==> src/rtl/r200id_pipe_if.sv <==
// Fetch/writeback/execute-facing signals of the r200id decode stage.
// The slave side is the decode stage; the master side is its surroundings.
interface r200id_pipe_if #(
  parameter int XLEN = 32
);
  logic            if_valid;
  logic [31:0]     if_instr;
  logic [XLEN-1:0] if_pc;
  logic            id_ready;
  logic            flush;
  logic            wb_we;
  logic [4:0]      wb_addr;
  logic [XLEN-1:0] wb_data;
  logic            ex_ready;
  logic            ex_valid;
  logic [XLEN-1:0] ex_pc;
  logic [XLEN-1:0] ex_op1;
  logic [XLEN-1:0] ex_op2;
  logic [XLEN-1:0] ex_rs2o;
  logic [XLEN-1:0] ex_brtarg;
  logic [4:0]      ex_rd;
  logic            ex_regwr;
  logic            ex_memwr;
  logic            ex_memrd;
  logic            ex_isbr;
  logic            ex_willjmp;
  logic [1:0]      ex_wbsel;
  logic            ex_alu_cont;
  logic            ex_illegal;

  modport slave (
    input  if_valid, if_instr, if_pc, flush, wb_we, wb_addr, wb_data, ex_ready,
    output id_ready, ex_valid, ex_pc, ex_op1, ex_op2, ex_rs2o, ex_brtarg, ex_rd,
           ex_regwr, ex_memwr, ex_memrd, ex_isbr, ex_willjmp, ex_wbsel,
           ex_alu_cont, ex_illegal
  );

  modport master (
    output if_valid, if_instr, if_pc, flush, wb_we, wb_addr, wb_data, ex_ready,
    input  id_ready, ex_valid, ex_pc, ex_op1, ex_op2, ex_rs2o, ex_brtarg, ex_rd,
           ex_regwr, ex_memwr, ex_memrd, ex_isbr, ex_willjmp, ex_wbsel,
           ex_alu_cont, ex_illegal
  );
endinterface

==> src/rtl/r200id_pipe.sv <==
// RV32 decode stage: register file, operand build, branch target and the
// ID/EX pipeline register with load-use interlock, flush and write bypass.
module r200id_pipe #(
  parameter int XLEN   = 32,
  parameter int NREGS  = 32,
  parameter int BYPASS = 1
) (
  input logic          clk,
  input logic          rst,
  r200id_pipe_if.slave bus
);
  localparam int         AW      = $clog2(NREGS);
  localparam logic [5:0] NREGS_W = 6'(NREGS);

  localparam logic [6:0] OPC_OP  = 7'b0110011;
  localparam logic [6:0] OPC_OPI = 7'b0010011;
  localparam logic [6:0] OPC_LD  = 7'b0000011;
  localparam logic [6:0] OPC_ST  = 7'b0100011;
  localparam logic [6:0] OPC_BR  = 7'b1100011;
  localparam logic [6:0] OPC_LUI = 7'b0110111;
  localparam logic [6:0] OPC_JAL = 7'b1101111;

  logic [XLEN-1:0] regs [NREGS];

  logic [31:0]     instr;
  logic [6:0]      opcode;
  logic [4:0]      rd, rs1, rs2;
  logic            is_op, is_opi, is_ld, is_st, is_br, is_lui, is_jal;
  logic            known, rs1_used, rs2_used, rd_used, illegal, legal, regwr;
  logic            hazard, advance;
  logic [1:0]      wbsel;
  logic [4:0]      dec_rd;
  logic [XLEN-1:0] rs1_val, rs2_val, op1, op2, brtarg;
  logic [XLEN-1:0] imm_i, imm_s, imm_b, imm_u, imm_j;

  function automatic logic fits(input logic [4:0] a);
    return {1'b0, a} < NREGS_W;
  endfunction

  // x0 and out-of-range indices read as zero; bypass only for real writes
  function automatic logic [XLEN-1:0] read_port(input logic [4:0] a,
                                                input logic [XLEN-1:0] stored,
                                                input logic we,
                                                input logic [4:0] wa,
                                                input logic [XLEN-1:0] wd);
    if (a == 5'd0 || !fits(a)) return '0;
    if (BYPASS != 0 && we && wa == a) return wd;
    return stored;
  endfunction

  assign instr  = bus.if_instr;
  assign opcode = instr[6:0];
  assign rd     = instr[11:7];
  assign rs1    = instr[19:15];
  assign rs2    = instr[24:20];

  assign is_op  = opcode == OPC_OP;
  assign is_opi = opcode == OPC_OPI;
  assign is_ld  = opcode == OPC_LD;
  assign is_st  = opcode == OPC_ST;
  assign is_br  = opcode == OPC_BR;
  assign is_lui = opcode == OPC_LUI;
  assign is_jal = opcode == OPC_JAL;

  assign imm_i = XLEN'($signed(instr[31:20]));
  assign imm_s = XLEN'($signed({instr[31:25], instr[11:7]}));
  assign imm_b = XLEN'($signed({instr[31], instr[7], instr[30:25], instr[11:8], 1'b0}));
  assign imm_u = XLEN'($signed({instr[31:12], 12'b0}));
  assign imm_j = XLEN'($signed({instr[31], instr[19:12], instr[20], instr[30:21], 1'b0}));

  assign rs1_val = read_port(rs1, regs[rs1[AW-1:0]], bus.wb_we, bus.wb_addr, bus.wb_data);
  assign rs2_val = read_port(rs2, regs[rs2[AW-1:0]], bus.wb_we, bus.wb_addr, bus.wb_data);

  always_comb begin
    known    = is_op | is_opi | is_ld | is_st | is_br | is_lui | is_jal;
    rs1_used = ~(is_lui | is_jal);
    rs2_used = is_op | is_st | is_br;
    rd_used  = is_op | is_opi | is_ld | is_lui | is_jal;
    illegal  = ~known | (rd_used & ~fits(rd)) | (rs1_used & ~fits(rs1))
             | (rs2_used & ~fits(rs2));
    legal    = ~illegal;
    regwr    = legal & rd_used & (rd != 5'd0);
    dec_rd   = regwr ? rd : 5'd0;
    wbsel    = 2'd0;
    if (legal && is_ld) wbsel = 2'd1;
    else if (legal && is_jal) wbsel = 2'd2;

    op1 = is_lui ? imm_u : rs1_val;
    op2 = '0;
    if (is_op || is_br) op2 = rs2_val;
    else if (is_opi || is_ld) op2 = imm_i;
    else if (is_st) op2 = imm_s;
    else if (is_jal) op2 = bus.if_pc + XLEN'(4);

    brtarg = '0;
    if (is_br) brtarg = bus.if_pc + imm_b;
    else if (is_jal) brtarg = bus.if_pc + imm_j;
  end

  assign advance = bus.ex_ready | ~bus.ex_valid;
  assign hazard  = bus.ex_valid & bus.ex_memrd & (bus.ex_rd != 5'd0) & bus.if_valid
                 & ((rs1_used & (rs1 == bus.ex_rd)) | (rs2_used & (rs2 == bus.ex_rd)));
  assign bus.id_ready = bus.flush | (advance & ~hazard);

  always_ff @(posedge clk or posedge rst) begin
    if (rst) begin
      for (int i = 0; i < NREGS; i++) regs[i] <= '0;
    end else if (bus.wb_we && bus.wb_addr != 5'd0 && fits(bus.wb_addr)) begin
      regs[bus.wb_addr[AW-1:0]] <= bus.wb_data;
    end
  end

  always_ff @(posedge clk or posedge rst) begin
    if (rst) begin
      bus.ex_valid    <= 1'b0;
      bus.ex_pc       <= '0;
      bus.ex_op1      <= '0;
      bus.ex_op2      <= '0;
      bus.ex_rs2o     <= '0;
      bus.ex_brtarg   <= '0;
      bus.ex_rd       <= '0;
      bus.ex_regwr    <= 1'b0;
      bus.ex_memwr    <= 1'b0;
      bus.ex_memrd    <= 1'b0;
      bus.ex_isbr     <= 1'b0;
      bus.ex_willjmp  <= 1'b0;
      bus.ex_wbsel    <= '0;
      bus.ex_alu_cont <= 1'b0;
      bus.ex_illegal  <= 1'b0;
    end else if (bus.flush || (advance && (hazard || !bus.if_valid))) begin
      // bubble: control cleared, data fields left as they were
      bus.ex_valid    <= 1'b0;
      bus.ex_rd       <= '0;
      bus.ex_regwr    <= 1'b0;
      bus.ex_memwr    <= 1'b0;
      bus.ex_memrd    <= 1'b0;
      bus.ex_isbr     <= 1'b0;
      bus.ex_willjmp  <= 1'b0;
      bus.ex_wbsel    <= '0;
      bus.ex_alu_cont <= 1'b0;
      bus.ex_illegal  <= 1'b0;
    end else if (advance) begin
      bus.ex_valid    <= 1'b1;
      bus.ex_pc       <= bus.if_pc;
      bus.ex_op1      <= op1;
      bus.ex_op2      <= op2;
      bus.ex_rs2o     <= rs2_val;
      bus.ex_brtarg   <= brtarg;
      bus.ex_rd       <= dec_rd;
      bus.ex_regwr    <= regwr;
      bus.ex_memwr    <= legal & is_st;
      bus.ex_memrd    <= legal & is_ld;
      bus.ex_isbr     <= legal & is_br;
      bus.ex_willjmp  <= legal & is_jal;
      bus.ex_wbsel    <= wbsel;
      bus.ex_alu_cont <= legal & instr[30] & (is_op | (is_opi & instr[14:12] == 3'b101));
      bus.ex_illegal  <= illegal;
    end
  end
endmodule
==> src/flat_wrapper.sv <==
// flat-port wrapper written by rule: the top's interface ports become plain ports
module r200id_pipe_flat 
#(
  parameter int XLEN   = 32,
  parameter int NREGS  = 32,
  parameter int BYPASS = 1
)
  (clk, rst, bus_if_valid, bus_if_instr, bus_if_pc, bus_flush, bus_wb_we, bus_wb_addr, bus_wb_data, bus_ex_ready, bus_id_ready, bus_ex_valid, bus_ex_pc, bus_ex_op1, bus_ex_op2, bus_ex_rs2o, bus_ex_brtarg, bus_ex_rd, bus_ex_regwr, bus_ex_memwr, bus_ex_memrd, bus_ex_isbr, bus_ex_willjmp, bus_ex_wbsel, bus_ex_alu_cont, bus_ex_illegal);
  r200id_pipe_if #(.XLEN(XLEN)) bus_i ();
  input logic clk;
  input logic rst;
  input wire logic [$bits(bus_i.if_valid)-1:0] bus_if_valid;
  input wire logic [$bits(bus_i.if_instr)-1:0] bus_if_instr;
  input wire logic [$bits(bus_i.if_pc)-1:0] bus_if_pc;
  input wire logic [$bits(bus_i.flush)-1:0] bus_flush;
  input wire logic [$bits(bus_i.wb_we)-1:0] bus_wb_we;
  input wire logic [$bits(bus_i.wb_addr)-1:0] bus_wb_addr;
  input wire logic [$bits(bus_i.wb_data)-1:0] bus_wb_data;
  input wire logic [$bits(bus_i.ex_ready)-1:0] bus_ex_ready;
  output wire logic [$bits(bus_i.id_ready)-1:0] bus_id_ready;
  output wire logic [$bits(bus_i.ex_valid)-1:0] bus_ex_valid;
  output wire logic [$bits(bus_i.ex_pc)-1:0] bus_ex_pc;
  output wire logic [$bits(bus_i.ex_op1)-1:0] bus_ex_op1;
  output wire logic [$bits(bus_i.ex_op2)-1:0] bus_ex_op2;
  output wire logic [$bits(bus_i.ex_rs2o)-1:0] bus_ex_rs2o;
  output wire logic [$bits(bus_i.ex_brtarg)-1:0] bus_ex_brtarg;
  output wire logic [$bits(bus_i.ex_rd)-1:0] bus_ex_rd;
  output wire logic [$bits(bus_i.ex_regwr)-1:0] bus_ex_regwr;
  output wire logic [$bits(bus_i.ex_memwr)-1:0] bus_ex_memwr;
  output wire logic [$bits(bus_i.ex_memrd)-1:0] bus_ex_memrd;
  output wire logic [$bits(bus_i.ex_isbr)-1:0] bus_ex_isbr;
  output wire logic [$bits(bus_i.ex_willjmp)-1:0] bus_ex_willjmp;
  output wire logic [$bits(bus_i.ex_wbsel)-1:0] bus_ex_wbsel;
  output wire logic [$bits(bus_i.ex_alu_cont)-1:0] bus_ex_alu_cont;
  output wire logic [$bits(bus_i.ex_illegal)-1:0] bus_ex_illegal;
  assign bus_i.if_valid = bus_if_valid;
  assign bus_i.if_instr = bus_if_instr;
  assign bus_i.if_pc = bus_if_pc;
  assign bus_i.flush = bus_flush;
  assign bus_i.wb_we = bus_wb_we;
  assign bus_i.wb_addr = bus_wb_addr;
  assign bus_i.wb_data = bus_wb_data;
  assign bus_i.ex_ready = bus_ex_ready;
  assign bus_id_ready = bus_i.id_ready;
  assign bus_ex_valid = bus_i.ex_valid;
  assign bus_ex_pc = bus_i.ex_pc;
  assign bus_ex_op1 = bus_i.ex_op1;
  assign bus_ex_op2 = bus_i.ex_op2;
  assign bus_ex_rs2o = bus_i.ex_rs2o;
  assign bus_ex_brtarg = bus_i.ex_brtarg;
  assign bus_ex_rd = bus_i.ex_rd;
  assign bus_ex_regwr = bus_i.ex_regwr;
  assign bus_ex_memwr = bus_i.ex_memwr;
  assign bus_ex_memrd = bus_i.ex_memrd;
  assign bus_ex_isbr = bus_i.ex_isbr;
  assign bus_ex_willjmp = bus_i.ex_willjmp;
  assign bus_ex_wbsel = bus_i.ex_wbsel;
  assign bus_ex_alu_cont = bus_i.ex_alu_cont;
  assign bus_ex_illegal = bus_i.ex_illegal;
  r200id_pipe #(.XLEN(XLEN), .NREGS(NREGS), .BYPASS(BYPASS)) u_core (.clk(clk), .rst(rst), .bus(bus_i));
endmodule
==> config.mk <==
export PLATFORM = ihp-sg13g2
export DESIGN_NAME = r200id_pipe_flat
export DESIGN_NICKNAME = d
export VERILOG_FILES = /design/src/rtl/r200id_pipe_if.sv /design/src/rtl/r200id_pipe.sv /design/src/flat_wrapper.sv
export SDC_FILE = /design/constraint.sdc
export NUM_CORES = 2
export LEC_CHECK = 0
export ABC_AREA = 1
export BUFFER_PORTS_ARGS = -buffer_cell sg13g2_buf_2
export CORE_MARGIN = 30
export CORE_UTILIZATION = 40
export DETAILED_ROUTE_END_ITERATION = 6
export HOLD_SLACK_MARGIN = 0.08
export PLACE_DENSITY_LB_ADDON = 0.2
export SLEW_MARGIN = 20
export SYNTH_ARGS = -nofsm -noshare
export SYNTH_HDL_FRONTEND = slang
export SYNTH_SLANG_ARGS = --single-unit
==> constraint.sdc <==
create_clock -name clk -period 40.1 [get_ports clk]
set_clock_uncertainty 0.2 [all_clocks]
set_input_delay 4.01 -clock clk [delete_from_list [all_inputs] [get_ports clk]]
set_output_delay 4.01 -clock clk [all_outputs]
set_load 0.02 [all_outputs]
Yosys cells after proc, flatten, opt, wreduce, memory -nomap -nowiden
Index checks and enable logic that the tools add are counted.

$add $sub $neg: 3. Order comparisons: 4. Equal/unequal tests: 12. Mux-type cells: 53. Bitwise gates (word level): 39. Reduce and logical (&&, ||, !) cells: 19.

Operators with widths (count): bitwise mux 1024 bit (1); 2-to-1 mux 32 bit (20); binary-select mux 32 bit (select 5 bit) (2); demux 32 bit (select 5 bit) (1); adder 32 bit (2); adder 32 x 3 -> 32 bit (second input constant) (1); 2-to-1 mux 1 bit (22); equality test 7 x 6 -> 1 bit (second input constant) (3); equality test 5 bit (4); >= comparator 6 bit (second input constant) (3); inverter 5 -> 6 bit (3); AND 1 bit (16); 2-to-1 mux 5 bit (3); OR 1 bit (15); nonzero test 5 bit (3); equality test 7 bit (second input constant) (2); logical NOT 5 bit (2); 2-to-1 mux 2 bit (4); equality test 7 x 2 -> 1 bit (second input constant) (1); equality test 7 x 5 -> 1 bit (second input constant) (1); logical AND 1 bit (7); less-than comparator 6 x 1 -> 1 bit (second input constant) (1); inverter 1 bit (5); logical OR 1 bit (4); other kinds (4) (4).

Flip-flop bits (word level): 1199. Bits of input ports: 107. Logic and storage cells: 177.

Logic depth before layout (Yosys ltp)
Depth in word-level cells: 12. Depth in mapped cells: 33.

Least setup slack after synthesis
OpenSTA, ideal clock, no wires.

Path type: input to output. Start point: input bus_if_instr[24]. End point: output bus_id_ready. Arrival: 4.935 ns. Required time: 35.890 ns. Slack: 30.955 ns. Cell stages on the path: 10. Path through: buf_1 > inv_1 > buf_1 > a22oi_1 > nand2_1 > nor2_1 > nand4_1 > o21ai_1 > nand4_1 > a21o_1.

Longest elaborated chain between the ends: 7.

Ends and longest elaborated chain: start: declaration (line flat_wrapper.sv:13) `input wire logic [$bits(bus_i.if_instr)-1:0] bus_if_instr;`; equality test 5 bit (line r200id_pipe.sv:102) `& ((rs1_used & (rs1 == bus.ex_rd)) | (rs2_used & (rs2 == bus.ex_rd)));`; AND 1 bit (line r200id_pipe.sv:102); OR 1 bit (line r200id_pipe.sv:102); AND 1 bit (line r200id_pipe.sv:102); inverter 1 bit (line r200id_pipe.sv:103) `assign bus.id_ready = bus.flush | (advance & ~hazard);`; AND 1 bit (line r200id_pipe.sv:103); OR 1 bit (line r200id_pipe.sv:103); end: declaration (line flat_wrapper.sv:20) `output wire logic [$bits(bus_i.id_ready)-1:0] bus_id_ready;`.

No other way between the ends.

Final worst setup path
Start point: input bus_if_instr[20]. End point: output bus_id_ready.

The elaborated chain is that of the path after synthesis.

==> results by group <==
Placement
  • Port bufs: 282
  • Detailed Place HPWL: 307 mm
  • DP Cell Count: 9073
  • Placed standard-cell area: 124000 µm²
  • RePlAce Congestion: 0.557

Clocking
  • Post-CTS repair timing setup buffer count: 0
  • Depth of the CTS H-tree: 5
  • Max Root-Sink Buffers: 4
  • Hold-fix buffers, CTS: 0
  • Latest clock arrival within the worst-skew pair: 0.45 ns
  • Total CTS buffers: 195
  • Clock transition at path regs: 0.02 ns
  • Clk root buf: buf_16
  • CTS Sinks: 1165
  • CTS tree: built
  • PostCTS Resize Cnt: 0

GRT
  • Vias in the first global route: 64248
  • Largest net degree at the start of global routing: 17
  • GR Overflow Total: 0
  • First-pass GRT wire length: 550 mm
  • GRT Util Overall: 0.134
  • Initial antenna violation count: 2

Worst setup path
  • FF-to-FF path depth: 17
  • RR Startpoint: u_core.bus.ex_rd[4]
  • Worst EP required: 35.89 ns
  • Worst setup EP type: output pin
  • Setup Crit Path Kind: in2out
  • Reg-to-Reg End: u_core.bus.ex_rs2o[24]
  • CP startpoint kind: primary input
  • Reg-to-reg slack, setup: 36.85 ns
  • Worst-path maximum fanout: 8
  • CP arrival: 5.26 ns

Final layout
  • Antenna diode count: 0
  • Commonest cells after routing, fill and taps aside: o21ai_1 (1596), nand2_1 (1537), buf_1 (1259), dfrbpq_1 (1165), a21oi_1 (771)
  • Leading cell type in the layout, fill and taps excluded: o21ai_1
  • Fin cells: 9284
  • Area Overhead vs Synth: 12.9%
  • Post-route design area: 133000 µm²
  • Layout cell share with drive strength beyond 1: 0.0562
  • Post-layout nets: 9377

Status
  • Failing checks: max-fanout violations
  • Status: complete, but fails checks

Timing
  • Relative slew slack: 0.628
  • RSZ-0062 raised after global routing: no
  • Max-fanout violation count: 1
  • Slew Limit Fails: 0
  • Setup TNS: 0 ns
  • Final period utilization: 0.236
  • Minimum clock period: 9.47 ns
  • Final hold viol count: 0
  • Setup violators final: 0
  • Highest clock rate: 106 MHz
  • Slew @ Worst Pin: 0.933 ns

Route
  • Post-route ant nets: 0
  • Via count: 68561
  • DRT iter0 DRCs: 5804
  • Vias per inst: 7.38
  • Wire per inst: 42.5 µm
  • Residual DRC count: 0
  • Drt pass-1 iters: 5
  • Wirelength, routed: 394 mm

Synthesis
  • Syn avg cell area: 14.1 µm²
  • Distinct cells, synth: 28
  • Sequential share of the synthesized area: 0.483
  • Yosys reg bits: 1165
  • Mapped Area: 118000 µm²
  • Yosys warns: 1
  • Cells after synthesis: 8350
  • Post-synthesis net count: 8457

Pwr
  • Combinational share of power: 0.120
  • Static leakage: 10700 nW
  • Sequential share of power: 0.551
  • Pint: 2.75 mW
  • Psw: 0.767 mW
  • Clk pwr share: 0.329
  • PwrDens: 26.5 nW/µm²
  • Switch share: 0.218
  • Maximum vdd drop: 0.00110 V

Worst hold path
  • Hold_sp: u_core.regs[640]
  • Worst hold endpoint: u_core.regs[640]
  • Hold Crit Class: reg2reg
  • Min-Delay Path Depth: 2

Floorplan
  • Die X: 603 µm
  • I/O pin cnt: 283
  • Die Height: 603 µm
  • Die area: 364000 µm²
  • Starting Density: 0.402
  • Core box area: 293000 µm²
  • Tapcell Cnt: 0
  • Row Count: 143

Run
  • Max-Cap Viols: 0
==> final cells by class <==
cell class              instances  area, µm²
fillers                     17817     160000
repair buffers               1541      11700
flip-flops and latches       1165      57100
clock buffers                 209       9480
clock inverters                 2       12.7
inverters                     582       3170
multi-input cells            5785      51800
==> critical path, stage by stage <==
cell     delay, ns
buf_2         0.14
inv_1         0.21
a22oi_1       0.13
nand2_1       0.08
nor2_1        0.07
nand4_1       0.13
o21ai_1       0.09
nand4_1       0.16
a21o_1        0.15
buf_2         0.10
==> flip-flops by register name, summed over array words and instances, names as in the netlist <==
name and cells:
u_core.bus.ex_alu_cont 1, u_core.bus.ex_brtarg 32, u_core.bus.ex_illegal 1, u_core.bus.ex_isbr 1, u_core.bus.ex_memwr 1, u_core.bus.ex_op1 32
u_core.bus.ex_op2 32, u_core.bus.ex_pc 32, u_core.bus.ex_rd 5, u_core.bus.ex_regwr 1, u_core.bus.ex_rs2o 32, u_core.bus.ex_valid 1
u_core.bus.ex_wbsel 1, u_core.bus.ex_willjmp 1, u_core.regs 992
==> cells by family after synthesis <==
| family | count (synthesis) | synth area share |
|---|---|---|
| and+or+nand+nor | 2734 | 0.185 |
| AOI/OAI and AO/OA | 2951 | 0.240 |
| xor gates and xnor gates | 51 | 0.00627 |
| buffers and inverters | 1400 | 0.0778 |
| muxes | 49 | 0.00753 |
| DFF | 1165 | 0.483 |
==> how the worst max path moves through the flow <==
stage | from | endpoint | slack (ns) | depth (start not counted)
finish | bus_if_instr[20] | bus_id_ready | 30.63 | 10
global route | bus_if_instr[20] | bus_id_ready | 30.56 | 10
CTS | bus_if_instr[20] | bus_id_ready | 30.67 | 10
detailed placement | bus_if_instr[20] | bus_id_ready | 30.68 | 10
global placement | bus_if_instr[19] | bus_id_ready | 30.63 | 8
floorplan | rst | u_core.bus.ex_alu_cont | 16.19 | 1
==> per-layer routing <==
layer | wire length (µm) | global-route usage
Metal2 | 175000 | 0.304
Metal5 | 1740 | 0.000823
Metal4 | 31900 | 0.0103
Metal3 | 186000 | 0.230
==> cell usage after synthesis (all sizes together) <==
master	count	share of area
a21o	140	0.015
a21oi	771	0.059
a221oi	76	0.0093
a22oi	368	0.034
and2	19	0.0015
and3	3	0.00032
buf	818	0.051
dfrbpq	1165	0.48
inv	582	0.027
mux2	49	0.0075
nand2	1551	0.096
nand2b	206	0.016
nand3	504	0.039
nand3b	38	0.0041
nand4	49	0.0045
nor2	289	0.018
nor2b	14	0.0011
nor3	44	0.0034
nor4	17	0.0016
o21ai	1596	0.12
xnor2	23	0.0028
xor2	28	0.0034
==> power by group through the flow <==
stage / Sequential (mW) / Combinational (mW) / Clock (mW)
2_1_floorplan: 2.05 / 0.262 / 0
3_3_place_gp: 1.95 / 0.403 / 0
3_5_place_dp: 1.95 / 0.412 / 0
4_1_cts: 1.94 / 0.414 / 1.15
5_1_grt: 1.96 / 0.465 / 1.19
6_report: 1.94 / 0.423 / 1.16
==> stage by stage <==
stage               hold WS, ns  utilization  power [mW]  worst slack [ns]
floorplan                0.0679            -        2.32             16.19
global placement         0.0768        0.422        2.35             30.63
detailed placement       0.0813        0.422        2.36             30.68
CTS                      0.0893        0.454        3.50             30.67
global route             0.0977        0.454        3.61             30.56
finish                   0.0868        0.454        3.53             30.63
No activity file was read; power rests on OpenSTA's default activity.
